## src/rtl/display_pkg.sv

```systemverilog
// Shared constants and helpers for the scrolling 7-segment display controller.
// Anode patterns are active-low with an3 in bit 3.
package display_pkg;

    localparam int MSG_LEN = 16;

    localparam logic [3:0] AN_OFF = 4'b1111;
    localparam logic [3:0] AN3_ON = 4'b0111;
    localparam logic [3:0] AN2_ON = 4'b1011;
    localparam logic [3:0] AN1_ON = 4'b1101;
    localparam logic [3:0] AN0_ON = 4'b1110;

    typedef enum logic [1:0] {
        POS_AN3 = 2'd0,
        POS_AN2 = 2'd1,
        POS_AN1 = 2'd2,
        POS_AN0 = 2'd3
    } pos_e;

    function automatic logic [3:0] anode_for(input pos_e pos);
        case (pos)
            POS_AN3: return AN3_ON;
            POS_AN2: return AN2_ON;
            POS_AN1: return AN1_ON;
            POS_AN0: return AN0_ON;
            default: return AN_OFF;
        endcase
    endfunction

    function automatic logic [3:0] msg_init(input int idx);
        return 4'(idx);
    endfunction

endpackage

```

## src/rtl/msg_buffer.sv

```systemverilog
// 16-entry x 4-bit message register file: synchronous write, combinational read.
// Reset reloads the identity message (entry i holds code i).
module msg_buffer
    import display_pkg::*;
(
    input  logic       clk,
    input  logic       reset,
    input  logic       i_wr_en,
    input  logic [3:0] i_wr_addr,
    input  logic [3:0] i_wr_data,
    input  logic [3:0] i_rd_addr,
    output logic [3:0] o_rd_data
);

    logic [3:0] r_mem [MSG_LEN];

    always_ff @(posedge clk) begin
        if (reset) begin
            for (int i = 0; i < MSG_LEN; i++) begin
                r_mem[i] <= msg_init(i);
            end
        end else if (i_wr_en) begin
            r_mem[i_wr_addr] <= i_wr_data;
        end
    end

    assign o_rd_data = r_mem[i_rd_addr];

endmodule

```

## src/rtl/scroll_display_ctrl.sv

```systemverilog
// Digit-scan and message-scroll controller for a 4-digit 7-segment display.
// Outputs are registered from next-state values so they line up with the slot counters.
module scroll_display_ctrl
    import display_pkg::*;
#(
    parameter int DIGIT_CYCLES  = 16,
    parameter int BLANK_CYCLES  = 2,
    parameter int SCROLL_FRAMES = 64
) (
    input  logic       clk,
    input  logic       reset,
    input  logic       wr_en,
    input  logic [3:0] wr_addr,
    input  logic [3:0] wr_data,
    input  logic       pause,
    input  logic       dir,
    output logic       an3,
    output logic       an2,
    output logic       an1,
    output logic       an0,
    output logic [3:0] char,
    output logic       frame_tick
);

    localparam int CW = (DIGIT_CYCLES > 1) ? $clog2(DIGIT_CYCLES) : 1;
    localparam int FW = (SCROLL_FRAMES > 1) ? $clog2(SCROLL_FRAMES) : 1;
    localparam logic [CW-1:0] LAST_CYC = CW'(DIGIT_CYCLES - 1);
    localparam logic [CW-1:0] BLANK_C  = CW'(BLANK_CYCLES);
    localparam logic [FW-1:0] LAST_FRM = FW'(SCROLL_FRAMES - 1);

    logic [CW-1:0] r_cyc;
    pos_e          r_slot;
    logic [FW-1:0] r_frame;
    logic [3:0]    r_offset;
    logic [3:0]    r_an;
    logic [3:0]    r_char;
    logic          r_tick;

    logic          w_slot_last;
    logic          w_frame_end;
    logic [CW-1:0] w_cyc_next;
    pos_e          w_slot_next;
    logic [FW-1:0] w_frame_next;
    logic [3:0]    w_offset_next;
    logic [3:0]    w_rd_addr;
    logic [3:0]    w_rd_data;

    assign w_slot_last = (r_cyc == LAST_CYC);
    assign w_frame_end = w_slot_last && (r_slot == POS_AN0);
    assign w_cyc_next  = w_slot_last ? '0 : r_cyc + CW'(1);
    assign w_slot_next = w_slot_last ? pos_e'(2'(r_slot + 2'd1)) : r_slot;

    // Scroll decision happens only on the frame's final cycle, so pause/dir
    // changes mid-frame are ignored until then.
    always_comb begin
        w_frame_next  = r_frame;
        w_offset_next = r_offset;
        if (w_frame_end && !pause) begin
            if (r_frame == LAST_FRM) begin
                w_frame_next  = '0;
                w_offset_next = dir ? (r_offset - 4'd1) : (r_offset + 4'd1);
            end else begin
                w_frame_next = r_frame + FW'(1);
            end
        end
    end

    // Look up with the next offset so a new frame's first slot already uses it.
    assign w_rd_addr = w_offset_next + {2'b00, w_slot_next};

    msg_buffer u_msg_buffer (
        .clk       (clk),
        .reset     (reset),
        .i_wr_en   (wr_en),
        .i_wr_addr (wr_addr),
        .i_wr_data (wr_data),
        .i_rd_addr (w_rd_addr),
        .o_rd_data (w_rd_data)
    );

    always_ff @(posedge clk) begin
        if (reset) begin
            r_cyc    <= '0;
            r_slot   <= POS_AN3;
            r_frame  <= '0;
            r_offset <= '0;
            r_an     <= AN_OFF;
            r_char   <= 4'd0;
            r_tick   <= 1'b0;
        end else begin
            r_cyc    <= w_cyc_next;
            r_slot   <= w_slot_next;
            r_frame  <= w_frame_next;
            r_offset <= w_offset_next;
            r_an     <= (w_cyc_next < BLANK_C) ? AN_OFF : anode_for(w_slot_next);
            r_tick   <= (w_slot_next == POS_AN0) && (w_cyc_next == LAST_CYC);
            // Latch the character only at slot boundaries so writes never glitch a live digit.
            if (w_slot_last) begin
                r_char <= w_rd_data;
            end
        end
    end

    assign an3        = r_an[3];
    assign an2        = r_an[2];
    assign an1        = r_an[1];
    assign an0        = r_an[0];
    assign char       = r_char;
    assign frame_tick = r_tick;

endmodule
```

## config.mk

```make
export PLATFORM = asap7
export DESIGN_NAME = scroll_display_ctrl
export DESIGN_NICKNAME = d
export VERILOG_FILES = /design/src/rtl/display_pkg.sv /design/src/rtl/msg_buffer.sv /design/src/rtl/scroll_display_ctrl.sv
export SDC_FILE = /design/constraint.sdc
export NUM_CORES = 1
export LEC_CHECK = 0
export ABC_AREA = 1
export BUFFER_PORTS_ARGS = -buffer_cell BUFx2_ASAP7_75t_R
export CAP_MARGIN = 25
export CORE_ASPECT_RATIO = 2
export CORE_MARGIN = 1
export CORE_UTILIZATION = 30
export CORNER = BC
export CTS_CLUSTER_SIZE = 16
export DETAILED_ROUTE_END_ITERATION = 10
export HOLD_SLACK_MARGIN = 12.0
export SYNTH_ARGS = -nofsm -noshare
export SYNTH_HDL_FRONTEND = slang
export SYNTH_SLANG_ARGS = --single-unit
export TNS_END_PERCENT = 50
```

## constraint.sdc

```tcl
# times in ps, capacitances in fF
create_clock -name clk -period 685 [get_ports clk]
set_input_delay 0 -clock clk [delete_from_list [all_inputs] [get_ports clk]]
set_output_delay 0 -clock clk [all_outputs]
set_load 1 [all_outputs]
```

==> summary.md, run 1 <==
| Metric | Value |
|---|---|
| CTS Buffer Depth | `2` |
| Net count after synthesis | `505` |
| First-pass GRT wire length | `2.00 mm` |
| Worst path top cell family by delay | `simple AND/OR/NAND/NOR gates` |
| Clock-pin slew on the worst setup and hold paths | `21 ps` |
| Min-Delay Path Class | `input pin to flip-flop` |
| Slowest cell delay on critical path | `between 70 and 80 ps` |
| Max Cap Viol | `0` |
| # diodes | `0` |
| Initial Util | `30.3%` |
| Area grow syn2layout | `14.4%` |
| Drt drc | `0` |
| Placed cell areas | `69.5 sq um` |
| Synth Area per Inst | `0.133 sq um` |
| Total grt overflow | `0` |
| CTS tree | `built` |
| Post-synthesis cell area | `65.4 sq um` |
| Setup slack at placement | `just under 300 ps` |
| Detailed Route WL | `~1.2 mm` |
| CTS Root Cell | `BUFx4` |
| # rows | `77` |
| GRT Overall Usage | `5.53%` |
| Critical Path RT | `a little over 700 ps` |
| Routed vias | `4293` |
| Area share of the largest cell type after synthesis | `39.7%` |
| Crit path time final | `approximately 390 ps` |
| Largest net degree at the start of global routing | `49` |
| Post-CTS sizing | `0` |
| Die height | `22.9 um` |
| DP HPWL | `890 um` |
| Worst hold path endpoint | `u_msg_buffer.r_mem[2][3]` |
| FF-to-FF End | `char[3]` |
| Via count of the first global-routing pass | `3943` |
| Count of final setup violators | `0` |
| YS warnings | `1` |
| Fin worst setup slack | `292 ps` |
| Status | `finished, final reports clean` |
| Slew Limit Fails | `0` |
| Die Footprint | `285 sq um` |
| Synth area leaders | `DFFHQNx1 40%, AOI21x1 8.7%, AOI22x1 7.1%, OAI21x1 6.2%, INVx1 5.8%` |
| Pwr dens | `~5000 nW/um^2` |
| Setup Total Neg Slack | `0 ps` |
| TritonCTS Buffers | `9` |
| RSZ-0062 raised after global routing | `false` |
| Hold wc startpoint | `wr_data[3]` |
| Peak VDD IR | `1750 uV` |
| R2R depth | `12` |
| Die width | `12.4 um` |
| Period utilization | `57.4%` |
| Yosys cell types | `34` |
| Synth area leader | `DFFHQNx1` |
| Hold Slack | `~14 ps` |
| Drt pass-1 iters | `3` |
| Critical path type | `flip-flop to flip-flop` |
| Critical Path, Cell by Cell | `NOR2x2 > NAND2x2 > NOR2x2 > NAND2x2 > NOR2x1 > OAI21x1 > NAND2x2 > AOI21x1 > OAI21x1 > AOI21x1 > OAI21x1 > AOI21x1` |
| F_max | `2540 MHz` |
| Final instance area | `about 75 sq um` |
| Crit. End Element | `flip-flop` |
| I/O Buffers | `21` |
| Rel. slew slack | `38.8%` |
| Syn Inst Count | `490` |
| CP arrival | `432 ps` |
| Routed WL per cell | `1.75 um` |
| Fill cell count | `1012` |
| Critical Path Start Type | `flip-flop` |
| GPL Wtd Cong | `0.518` |
| Worst R2R Setup Slack | `approximately 290 ps` |
| #FFs+latches synth | `between 80 and 90` |
| Seq/Total Area, Yosys | `approximately two fifths` |
| Nets | `between 500 and 600` |
| Hold Violations, Final | `0` |
| ANT nets after route | `0` |
| Core box area | `about 220 sq um` |
| Worst path bufs/invs | `0` |
| CTS sink cnt | `a little under 90` |
| Leak Pwr | `roughly 0.046 uW` |
| H-tree levels | `3` |
| Reg-to-reg critical path startpoint | `r_cyc[0]` |
| Share of layout cells above drive strength 1 | `around 22%` |
| # IOs | `22` |
| Clock skew | `between 4 and 5 ps` |
| Critical path's slowest cell | `NAND2x2` |
| Worst Max-Slew Pin Slew | `196 ps` |
| Initial DRC Count | `53` |
| WHS Path Cells | `5` |
| CP max FO | `48` |
| Via density | `just over 6` |
| Worst-Skew Late Latency | `49 ps` |
cells in the mapped netlist, drive strengths merged:
| library cell | instances |
|---|---|
| NOR3 | 1 |
| OA21 | 10 |
| AOI21 | 49 |
| AOI211 | 1 |
| AND3 | 21 |
| AND5 | 1 |
| OA211 | 1 |
| OR2 | 1 |
| XOR2 | 5 |
| AO22 | 20 |
| AO32 | 10 |
| XNOR2 | 1 |
| BUF | 19 |
| OAI21 | 35 |
| AO21 | 11 |
| AND2 | 14 |
| NOR2 | 42 |
| FA | 2 |
| NAND3 | 9 |
| NAND2 | 22 |
| OAI22 | 2 |
| OR4 | 3 |
| INV | 89 |
| AOI22 | 32 |
| DFFHQN | 89 |
where the power goes:
part	switching [uW]	internal, uW	leakage, uW
clock network	69.4	76.0	0.00182
registers	1.88	198	0.0132
logic	16.6	9.84	0.0312
total	87.8	284	0.0462
state kept, by name, indices dropped and copies added, names as in the netlist:
signal and cells:
u_msg_buffer.r_mem 64, r_an 4, r_offset 4, r_frame 6, r_slot 2, frame_tick 1
r_cyc 4, char 4
how the worst max path moves through the flow:
stage	start	to	cells after the start	slack, ps
finish	r_cyc[0]	char[3]	12	292
global route	r_cyc[0]	char[3]	12	276
CTS	r_cyc[0]	char[3]	13	299
detailed placement	r_cyc[0]	char[3]	13	297
global placement	r_cyc[0]	char[3]	13	304
floorplan	r_cyc[0]	char[0]	15	369
placed cells by master (no fill, tap or decap), drive strengths merged, types with 14 or more instances in the layout:
cell,netlist,layout
INV,89,91
OAI21,35,35
AND3,21,21
AND2,14,14
AO22,20,20
BUF,19,79
NOR2,42,42
DFFHQN,89,89
AOI22,32,32
NAND2,22,22
AOI21,49,49
per-stage QoR:
stage | power, uW | instances | util, %
6_report | 372 | 706 | 34.7
5_1_grt | 379 | 706 | 34.7
2_1_floorplan | 225 | 490 | -
4_1_cts | 372 | 706 | 34.7
3_5_place_dp | 230 | 647 | 32.3
3_3_place_gp | 230 | 647 | 32.3
final cells by class:
cell class / instances / area (sq um) / share of cell area, %
Timing Repair Buffer: 65 / 4.75 / 6.35
Tap cell: 154 / 4.49 / 6.00
Clock inverter: 2 / 0.175 / 0.234
Clock buffer: 14 / 1.97 / 2.63
Inverter: 89 / 4.02 / 5.38
Sequential cell: 89 / 26.0 / 34.7
Multi-Input combinational cell: 293 / 33.4 / 44.7
what timing repair did:
action / in CTS / in global routing
endpoints found under the hold margin: 74 / 0
setup buffers: 0 / 0
setup endpoints to repair: 0 / 0
hold buffers: 43 / 0
routing by layer:
metal | vias to the layer above | GRT usage [%] | wire, um
M1 | 1762 | - | -
M2 | 2402 | 14.1 | 566
M3 | 114 | 10.5 | 595
M4 | 15 | 1.41 | 57
M5 | 0 | 1.13 | 15
M6 | 0 | 0 | 0
M7 | - | 0 | 0
cell families after synthesis:
group | synth area share [%]
DFF | 39.7
xor gates and xnor gates | 1.47
and+or+nand+nor | 17.2
AOI/OAI and AO/OA | 31.8
buffers and inverters | 9.21
adders and majority gates | 0.624
tightest hold or removal path: stages:
cell and delay, ps:
BUFx2 10, BUFx2 12, BUFx2 15, BUFx2 20
AO22x1 18
(Power assumes the default switching activity.)
==> inputs of run 2 (changes only) <==
==> constraint.sdc (replaced) <==
# times in ps, capacitances in fF
create_clock -name clk -period 380 [get_ports clk]
set_input_delay 0 -clock clk [delete_from_list [all_inputs] [get_ports clk]]
set_output_delay 0 -clock clk [all_outputs]
set_load 1 [all_outputs]
==> run 2 against run 1 <==
Effect of this change: non-clock buffer count increased by 18; sequential share of layout area down 1.0 points; clock-buffer cell count is the same; global-route usage rose by 0.080 points; first-iteration DRC count increased by 47%; hold slack got worse by 2.4 ps; flip-flop and latch count unchanged; setup slack worse by 230 ps.
==> summary.md, run 2 (synthesized netlist as in run 1, its figures left out) <==
| Metric | Value |
|---|---|
| Net Sw Frac | `22.6% (was 23.6%)` |
| GRT Overall Usage | `5.61% (was 5.53%)` |
| Die width | `12.4 um (unchanged)` |
| Detailed Route WL | `1.24 mm (about the same)` |
| Worst Max-Slew Pin Slew | `91.3 ps (was 196 ps)` |
| Initial DRC Count | `78 (was 53)` |
| Commonest cells after routing, fill and taps aside | `89 x DFFHQNx1, 86 x INVx1, 65 x BUFx2 (was 89 x DFFHQNx1, 86 x INVx1, 66 x BUFx2)` |
| Max Cap Viol | `0 (unchanged)` |
| Multi-input logic area | `33.4 sq um (unchanged)` |
| I/O Buffers | `21 (unchanged)` |
| Total grt overflow | `0 (unchanged)` |
| # rows | `77 (unchanged)` |
| Rel. slew slack | `71.5% (was 38.8%)` |
| CTS Buffer Depth | `2 (unchanged)` |
| Sequential Area | `26.0 sq um (unchanged)` |
| H-tree levels | `3 (unchanged)` |
| Hold Slack | `11.9 ps (was 14.3 ps)` |
| # diodes | `0 (unchanged)` |
| Worst-Skew Late Latency | `50 ps (was 49 ps)` |
| Via density | `5.94 (was 6.08)` |
| Drt drc | `0 (unchanged)` |
| CTS sink cnt | `89 (unchanged)` |
| Peak VDD IR | `3690 uV (was 1750 uV)` |
| Die Footprint | `285 sq um (unchanged)` |
| Pwr dens | `9370 nW/um^2 (was 4970 nW/um^2)` |
| Largest net degree at the start of global routing | `49 (unchanged)` |
| Clk pwr share | `43.5% (was 39.1%)` |
| Share of layout cells above drive strength 1 | `24.6% (was 22.1%)` |
| Slew Limit Fails | `0 (unchanged)` |
| Hold Violations, Final | `0 (unchanged)` |
| Die height | `22.9 um (unchanged)` |
| Via count of the first global-routing pass | `4026 (was 3943)` |
| DP HPWL | `901 um (was 890 um)` |
| CTS Root Cell | `BUFx4 (unchanged)` |
| Setup Total Neg Slack | `0 ps (unchanged)` |
| Gate power share | `6.7% (was 7.1%)` |
| GPL Wtd Cong | `0.519 (was 0.518)` |
| Core box area | `216 sq um (unchanged)` |
| Clock skew | `3.75 ps (was 4.25 ps)` |
| ANT nets after route | `0 (unchanged)` |
| First-pass GRT wire length | `2.04 mm (was 2.00 mm)` |
| # IOs | `22 (unchanged)` |
| CTS tree | `built (unchanged)` |
| Clock-pin slew on the worst setup and hold paths | `23 ps (was 21 ps)` |
| Crit path time final | `314 ps (was 393 ps)` |
| Flop pwr share | `49.9% (was 53.8%)` |
| Fill cell count | `1018 (was 1012)` |
| Count of final setup violators | `0 (unchanged)` |
| CP max FO | `17 (was 48)` |
| Biggest regs | `u_msg_buffer.r_mem: 64 flops, r_frame: 6 flops (unchanged)` |
| Routed vias | `4302 (was 4293)` |
| Leak Pwr | `0.0493 uW (was 0.0462 uW)` |
| Critical Path Start Type | `flip-flop (unchanged)` |
| Drt pass-1 iters | `3 (unchanged)` |
| Critical path type | `flip-flop to flip-flop (unchanged)` |
| Initial Util | `30.3% (unchanged)` |
| Critical Path RT | `421 ps (was 724 ps)` |
| Routed WL per cell | `1.71 um (was 1.75 um)` |
| RSZ-0062 raised after global routing | `false (unchanged)` |
| Period utilization | `82.5% (was 57.4%)` |
| F_max | `3190 MHz (was 2540 MHz)` |
| Status | `finished, final reports clean (unchanged)` |
| Area grow syn2layout | `17.8% (was 14.4%)` |
| Commonest non-fill, non-tap cell in the layout | `DFFHQNx1 (unchanged)` |
| Min-Delay Path Class | `input pin to flip-flop (unchanged)` |
| Nets | `580 (was 562)` |
| Psw | `163 uW (was 87.8 uW)` |
| Crit. End Element | `flip-flop (unchanged)` |
| TritonCTS Buffers | `9 (unchanged)` |
| Post-CTS sizing | `0 (unchanged)` |
| Biggest register | `u_msg_buffer.r_mem (unchanged)` |
| Max reg flops | `64 (unchanged)` |
| CP arrival | `354 ps (was 432 ps)` |
| Internal cell power | `559 uW (was 284 uW)` |
==> run 2: final cells by class <==
type / count / area share [%]
Multi-Input combinational cell: 293 / 43.4
Sequential cell: 89 / 33.7
Timing Repair Buffer: 83 / 8.35
Tap cell: 154 / 5.83
Inverter: 89 / 5.22
Clock buffer: 14 / 3.24
Clock inverter: 2 / 0.265
==> run 2: per-stage QoR <==
stage	cell area, sq um	power, uW	std cells	util, %	setup WS [ps]
4_1_cts	77.0	726	724	35.7	73.1
2_1_floorplan	65.4	405	490	-	63.9
3_3_place_gp	71.0	415	663	33.0	-3.38
6_report	77.0	722	724	35.7	66.5
3_5_place_dp	71.0	415	663	33.0	-12.4
5_1_grt	77.0	737	724	35.7	55.5
==> run 2: worst max-delay path, stage by stage (launching register included) <==
cell and delay (ps):
DFFHQNx1 49, NOR2x2 15, NAND2x2 14, NOR2x2 19
XOR2x2 30, INVx1 10, FAx1 45, BUFx3 26
BUFx6f 18, AOI21x1 18, OAI21x1 13, AOI21x1 13
OAI21x1 11, AOI21x1 10
==> run 2: path summary, 6_finish.rpt <==
| kind | from | end | slack (ps) | cells past startpoint |
|---|---|---|---|---|
| worst max-delay path | r_cyc[0] | char[0] | 66 | 13 |
| worst min-delay path | wr_data[0] | u_msg_buffer.r_mem[0][0] | 12 | 5 |
| worst max register to register | r_cyc[0] | char[0] | 66 | 13 |
| worst min register to register | u_msg_buffer.r_mem[10][3] | u_msg_buffer.r_mem[10][3] | 35 | 1 |
==> run 2: repair_timing <==
action	CTS	global route
setup buffers	1	0
hold endpoints to repair	84	0
setup endpoints to repair	4	0
hold buffers	44	0
==> run 2: per-layer routing <==
metal	routed length (um)	GRT usage [%]
M2	561	14.5
M4	63	1.26
M6	0	0
M5	17	1.20
M3	595	10.6
M7	0	0
==> run 2: power groups by stage <==
stage / clock [uW] / sequential [uW] / combinational [uW]
3_3_place_gp: 0 / 375 / 40.1
2_1_floorplan: 0 / 374 / 30.8
3_5_place_dp: 0 / 375 / 40.2
5_1_grt: 326 / 360 / 50.9
4_1_cts: 317 / 360 / 48.5
6_report: 314 / 360 / 48.1
==> inputs of run 3 (changes only) <==
==> constraint.sdc (replaced) <==
# times in ps, capacitances in fF
create_clock -name clk -period 270 [get_ports clk]
set_input_delay 0 -clock clk [delete_from_list [all_inputs] [get_ports clk]]
set_output_delay 0 -clock clk [all_outputs]
set_load 1 [all_outputs]
==> run 3 against run 2 <==
Effect of this change: the run now ends with setup timing unresolved; clock skew up 1.4 ps; register-to-register slack lost 71 ps; maximum frequency rose by 14%; critical endpoint is now char[2]; clock power increased by 9.2%; setup slack worse by 71 ps; largest power group unchanged; sequential share of layout area fell by 0.40 points; sequential power is 41% higher; combinational power is 44% higher; global-route usage is 0.059 points higher; first-iteration DRC count decreased by 35%; via count increased by 4.3%.
==> summary.md, run 3 (synthesized netlist as in run 1, its figures left out) <==
| Metric | Value |
|---|---|
| RSZ-0062 raised after global routing | `true (was false)` |
| Clk pwr share | `37.3% (was 43.5%)` |
| FF-to-FF End | `char[2] (was char[0])` |
| R2R depth | `13 (unchanged)` |
| Hold Slack | `14.1 ps (was 11.9 ps)` |
| Core box area | `216 sq um (unchanged)` |
| First-pass GRT wire length | `2.06 mm (was 2.04 mm)` |
| Hold Violations, Final | `0 (unchanged)` |
| Biggest regs | `u_msg_buffer.r_mem: 64 flops, r_frame: 6 flops (unchanged)` |
| Final instance area | `77.9 sq um (was 77.0 sq um)` |
| Placed cell areas | `72.6 sq um (was 71.0 sq um)` |
| Max reg flops | `64 (unchanged)` |
| Total grt overflow | `0 (unchanged)` |
| Pwr dens | `11800 nW/um^2 (was 9370 nW/um^2)` |
| Commonest non-fill, non-tap cell in the layout | `DFFHQNx1 (unchanged)` |
| Routed WL per cell | `1.71 um (about the same)` |
| Die Footprint | `285 sq um (unchanged)` |
| Detailed Route WL | `1.27 mm (was 1.24 mm)` |
| Commonest cells after routing, fill and taps aside | `89 x DFFHQNx1, 85 x INVx1, 67 x BUFx2 (was 89 x DFFHQNx1, 86 x INVx1, 65 x BUFx2)` |
| Leak Pwr | `0.0512 uW (was 0.0493 uW)` |
| Net Sw Frac | `25.6% (was 22.6%)` |
| Largest net degree at the start of global routing | `30 (was 49)` |
| Rel. slew slack | `71.4% (was 71.5%)` |
| Non-filler cells in the finished layout | `741 (was 724)` |
| Failing checks | `setup timing` |
| Post-CTS sizing | `0 (unchanged)` |
| Worst path top cell family by delay | `compound AO/OA/AOI/OAI gates (unchanged)` |
| # rows | `77 (unchanged)` |
| Slowest cell delay on critical path | `43 ps (was 49 ps)` |
| Tot Pwr | `918 uW (was 722 uW)` |
| Drt pass-1 iters | `3 (unchanged)` |
| H-tree levels | `3 (unchanged)` |
| CTS sink cnt | `89 (unchanged)` |
| GPL Wtd Cong | `0.531 (was 0.519)` |
| Drt drc | `0 (unchanged)` |
| CTS Buffer Depth | `2 (unchanged)` |
| Via count of the first global-routing pass | `4192 (was 4026)` |
| Period utilization | `102% (was 82.5%)` |
| Crit path time final | `275 ps (was 314 ps)` |
| CTS tree | `built (unchanged)` |
| Critical path's slowest cell | `DFFHQNx1 (unchanged)` |
| I/O Buffers | `21 (unchanged)` |
| Min-Delay Path Class | `input pin to flip-flop (unchanged)` |
| Gate power share | `7.6% (was 6.7%)` |
| Worst Max-Slew Pin Slew | `91.6 ps (was 91.3 ps)` |
| Clock skew | `5.20 ps (was 3.75 ps)` |
| Share of layout cells above drive strength 1 | `26.9% (was 24.6%)` |
| Flop pwr share | `55.1% (was 49.9%)` |
| Initial Util | `30.3% (unchanged)` |
| ANT nets after route | `0 (unchanged)` |
| TritonCTS Buffers | `9 (unchanged)` |
| CP most frequent cell | `AOI21x1 (unchanged)` |
| CTS Root Cell | `BUFx4 (unchanged)` |
| Crit path capture | `char[2] (was char[0])` |
| Slew Limit Fails | `0 (unchanged)` |
| Hold wc startpoint | `wr_data[0] (unchanged)` |
| Crit. End Element | `flip-flop (unchanged)` |
| Die height | `22.9 um (unchanged)` |
| Fin worst setup slack | `-4.87 ps (was 66.5 ps)` |
| Fill cell count | `1068 (was 1018)` |
| Peak VDD IR | `4840 uV (was 3690 uV)` |
| # IOs | `22 (unchanged)` |
| Worst R2R Setup Slack | `-5 ps (was 66 ps)` |
| Critical Path, Cell by Cell | `NOR2x1 > NAND2x2 > NOR2x2 > XOR2x2 > INVx1 > FAx1 > BUFx6f > BUFx6f > AOI21x1 > OAI21x1 > AOI21x1 > OAI21x1 > AOI21x1 (was NOR2x2 > NAND2x2 > NOR2x2 > XOR2x2 > INVx1 > FAx1 > BUFx3 > BUFx6f > AOI21x1 > OAI21x1 > AOI21x1 > OAI21x1 > AOI21x1)` |
| Max Cap Viol | `0 (unchanged)` |
| Reg-to-reg critical path startpoint | `r_cyc[3] (was r_cyc[0])` |
| Worst-Skew Late Latency | `52 ps (was 50 ps)` |
| F_max | `3640 MHz (was 3190 MHz)` |
| Area grow syn2layout | `19.2% (was 17.8%)` |
| Setup slack at placement | `-9.84 ps (was -12.4 ps)` |
| Count of final setup violators | `4 (was 0)` |
| CP arrival | `316 ps (was 354 ps)` |
| CP max FO | `8 (was 17)` |
| Internal cell power | `683 uW (was 559 uW)` |
| Critical Path RT | `311 ps (was 421 ps)` |
| Psw | `236 uW (was 163 uW)` |
| Critical Path Start Type | `flip-flop (unchanged)` |
| Critical path type | `flip-flop to flip-flop (unchanged)` |
| Worst setup path start | `r_cyc[3] (was r_cyc[0])` |
| WP depth | `13 (unchanged)` |
| DP HPWL | `934 um (was 901 um)` |
| Clock-pin slew on the worst setup and hold paths | `22 ps (was 23 ps)` |
| # diodes | `0 (unchanged)` |
| Via density | `6.06 (was 5.94)` |
| Initial DRC Count | `51 (was 78)` |
| Status | `finished with violations (was finished, final reports clean)` |
| Worst path bufs/invs | `3 (unchanged)` |
| Die width | `12.4 um (unchanged)` |
| Biggest register | `u_msg_buffer.r_mem (unchanged)` |
| Routed vias | `4489 (was 4302)` |
| GRT Overall Usage | `5.67% (was 5.61%)` |
| Placed cells | `679 (was 663)` |
| Nets | `597 (was 580)` |
-- run 3: power groups by stage --
stage	Clock, uW	Sequential [uW]	Combinational [uW]
after floorplan	0	527	43.5
after global placement	0	527	57.7
after CTS	346	506	69.6
after global routing	359	507	73.0
after detailed placement	0	527	57.7
final	343	506	69.4
-- run 3: cell type report --
class | count | area (sq um) | share of cell area, %
clock buffers | 12 | 1.55 | 1.98
well taps | 154 | 4.49 | 5.76
multi-input cells | 293 | 33.4 | 42.9
flip-flops and latches | 89 | 26.0 | 33.3
repair buffers | 100 | 8.08 | 10.4
clock inverters | 4 | 0.394 | 0.505
inverters | 89 | 4.05 | 5.20
-- run 3: worst min path at each step --
stage	slack, ps	depth (start not counted)	endpoint
finish	14	5	u_msg_buffer.r_mem[2][0]
global route	15	5	u_msg_buffer.r_mem[2][0]
CTS	14	5	u_msg_buffer.r_mem[8][0]
detailed placement	28	2	u_msg_buffer.r_mem[5][1]
global placement	28	2	u_msg_buffer.r_mem[5][1]
floorplan	4	1	u_msg_buffer.r_mem[2][2]
-- run 3: worst reg2reg max path, stage delays in order (launching register included) --
cell,delay [ps]
DFFHQNx1,43
NOR2x1,15
NAND2x2,14
NOR2x2,18
XOR2x2,30
INVx1,9
FAx1,42
BUFx6f,22
BUFx6f,18
AOI21x1,13
OAI21x1,11
AOI21x1,11
OAI21x1,11
AOI21x1,9
-- run 3: repair_timing --
item	4_1_cts	5_1_grt
hold endpoints to repair	83	0
hold buffers	45	0
setup buffers	0	1
pin swaps	1	1
setup endpoints to repair	4	4
-- run 3: routing by layer --
| layer | up-vias | global-route usage [%] | routed length [um] |
|---|---|---|---|
| M7 | - | 0 | 0 |
| M4 | 21 | 1.33 | 64 |
| M6 | 0 | 0 | 0 |
| M5 | 0 | 1.41 | 21 |
| M3 | 151 | 10.8 | 618 |
| M2 | 2485 | 14.2 | 561 |
| M1 | 1832 | - | - |
-- run 3: through the flow --
| stage | TNS, ps | util [%] |
|---|---|---|
| 3_5_place_dp | -34.9 | 33.7 |
| 3_3_place_gp | -23.0 | 33.7 |
| 6_report | -18.2 | 36.2 |
| 5_1_grt | -68.9 | 36.2 |
| 4_1_cts | -26.8 | 36.1 |
| 2_1_floorplan | -103 | - |
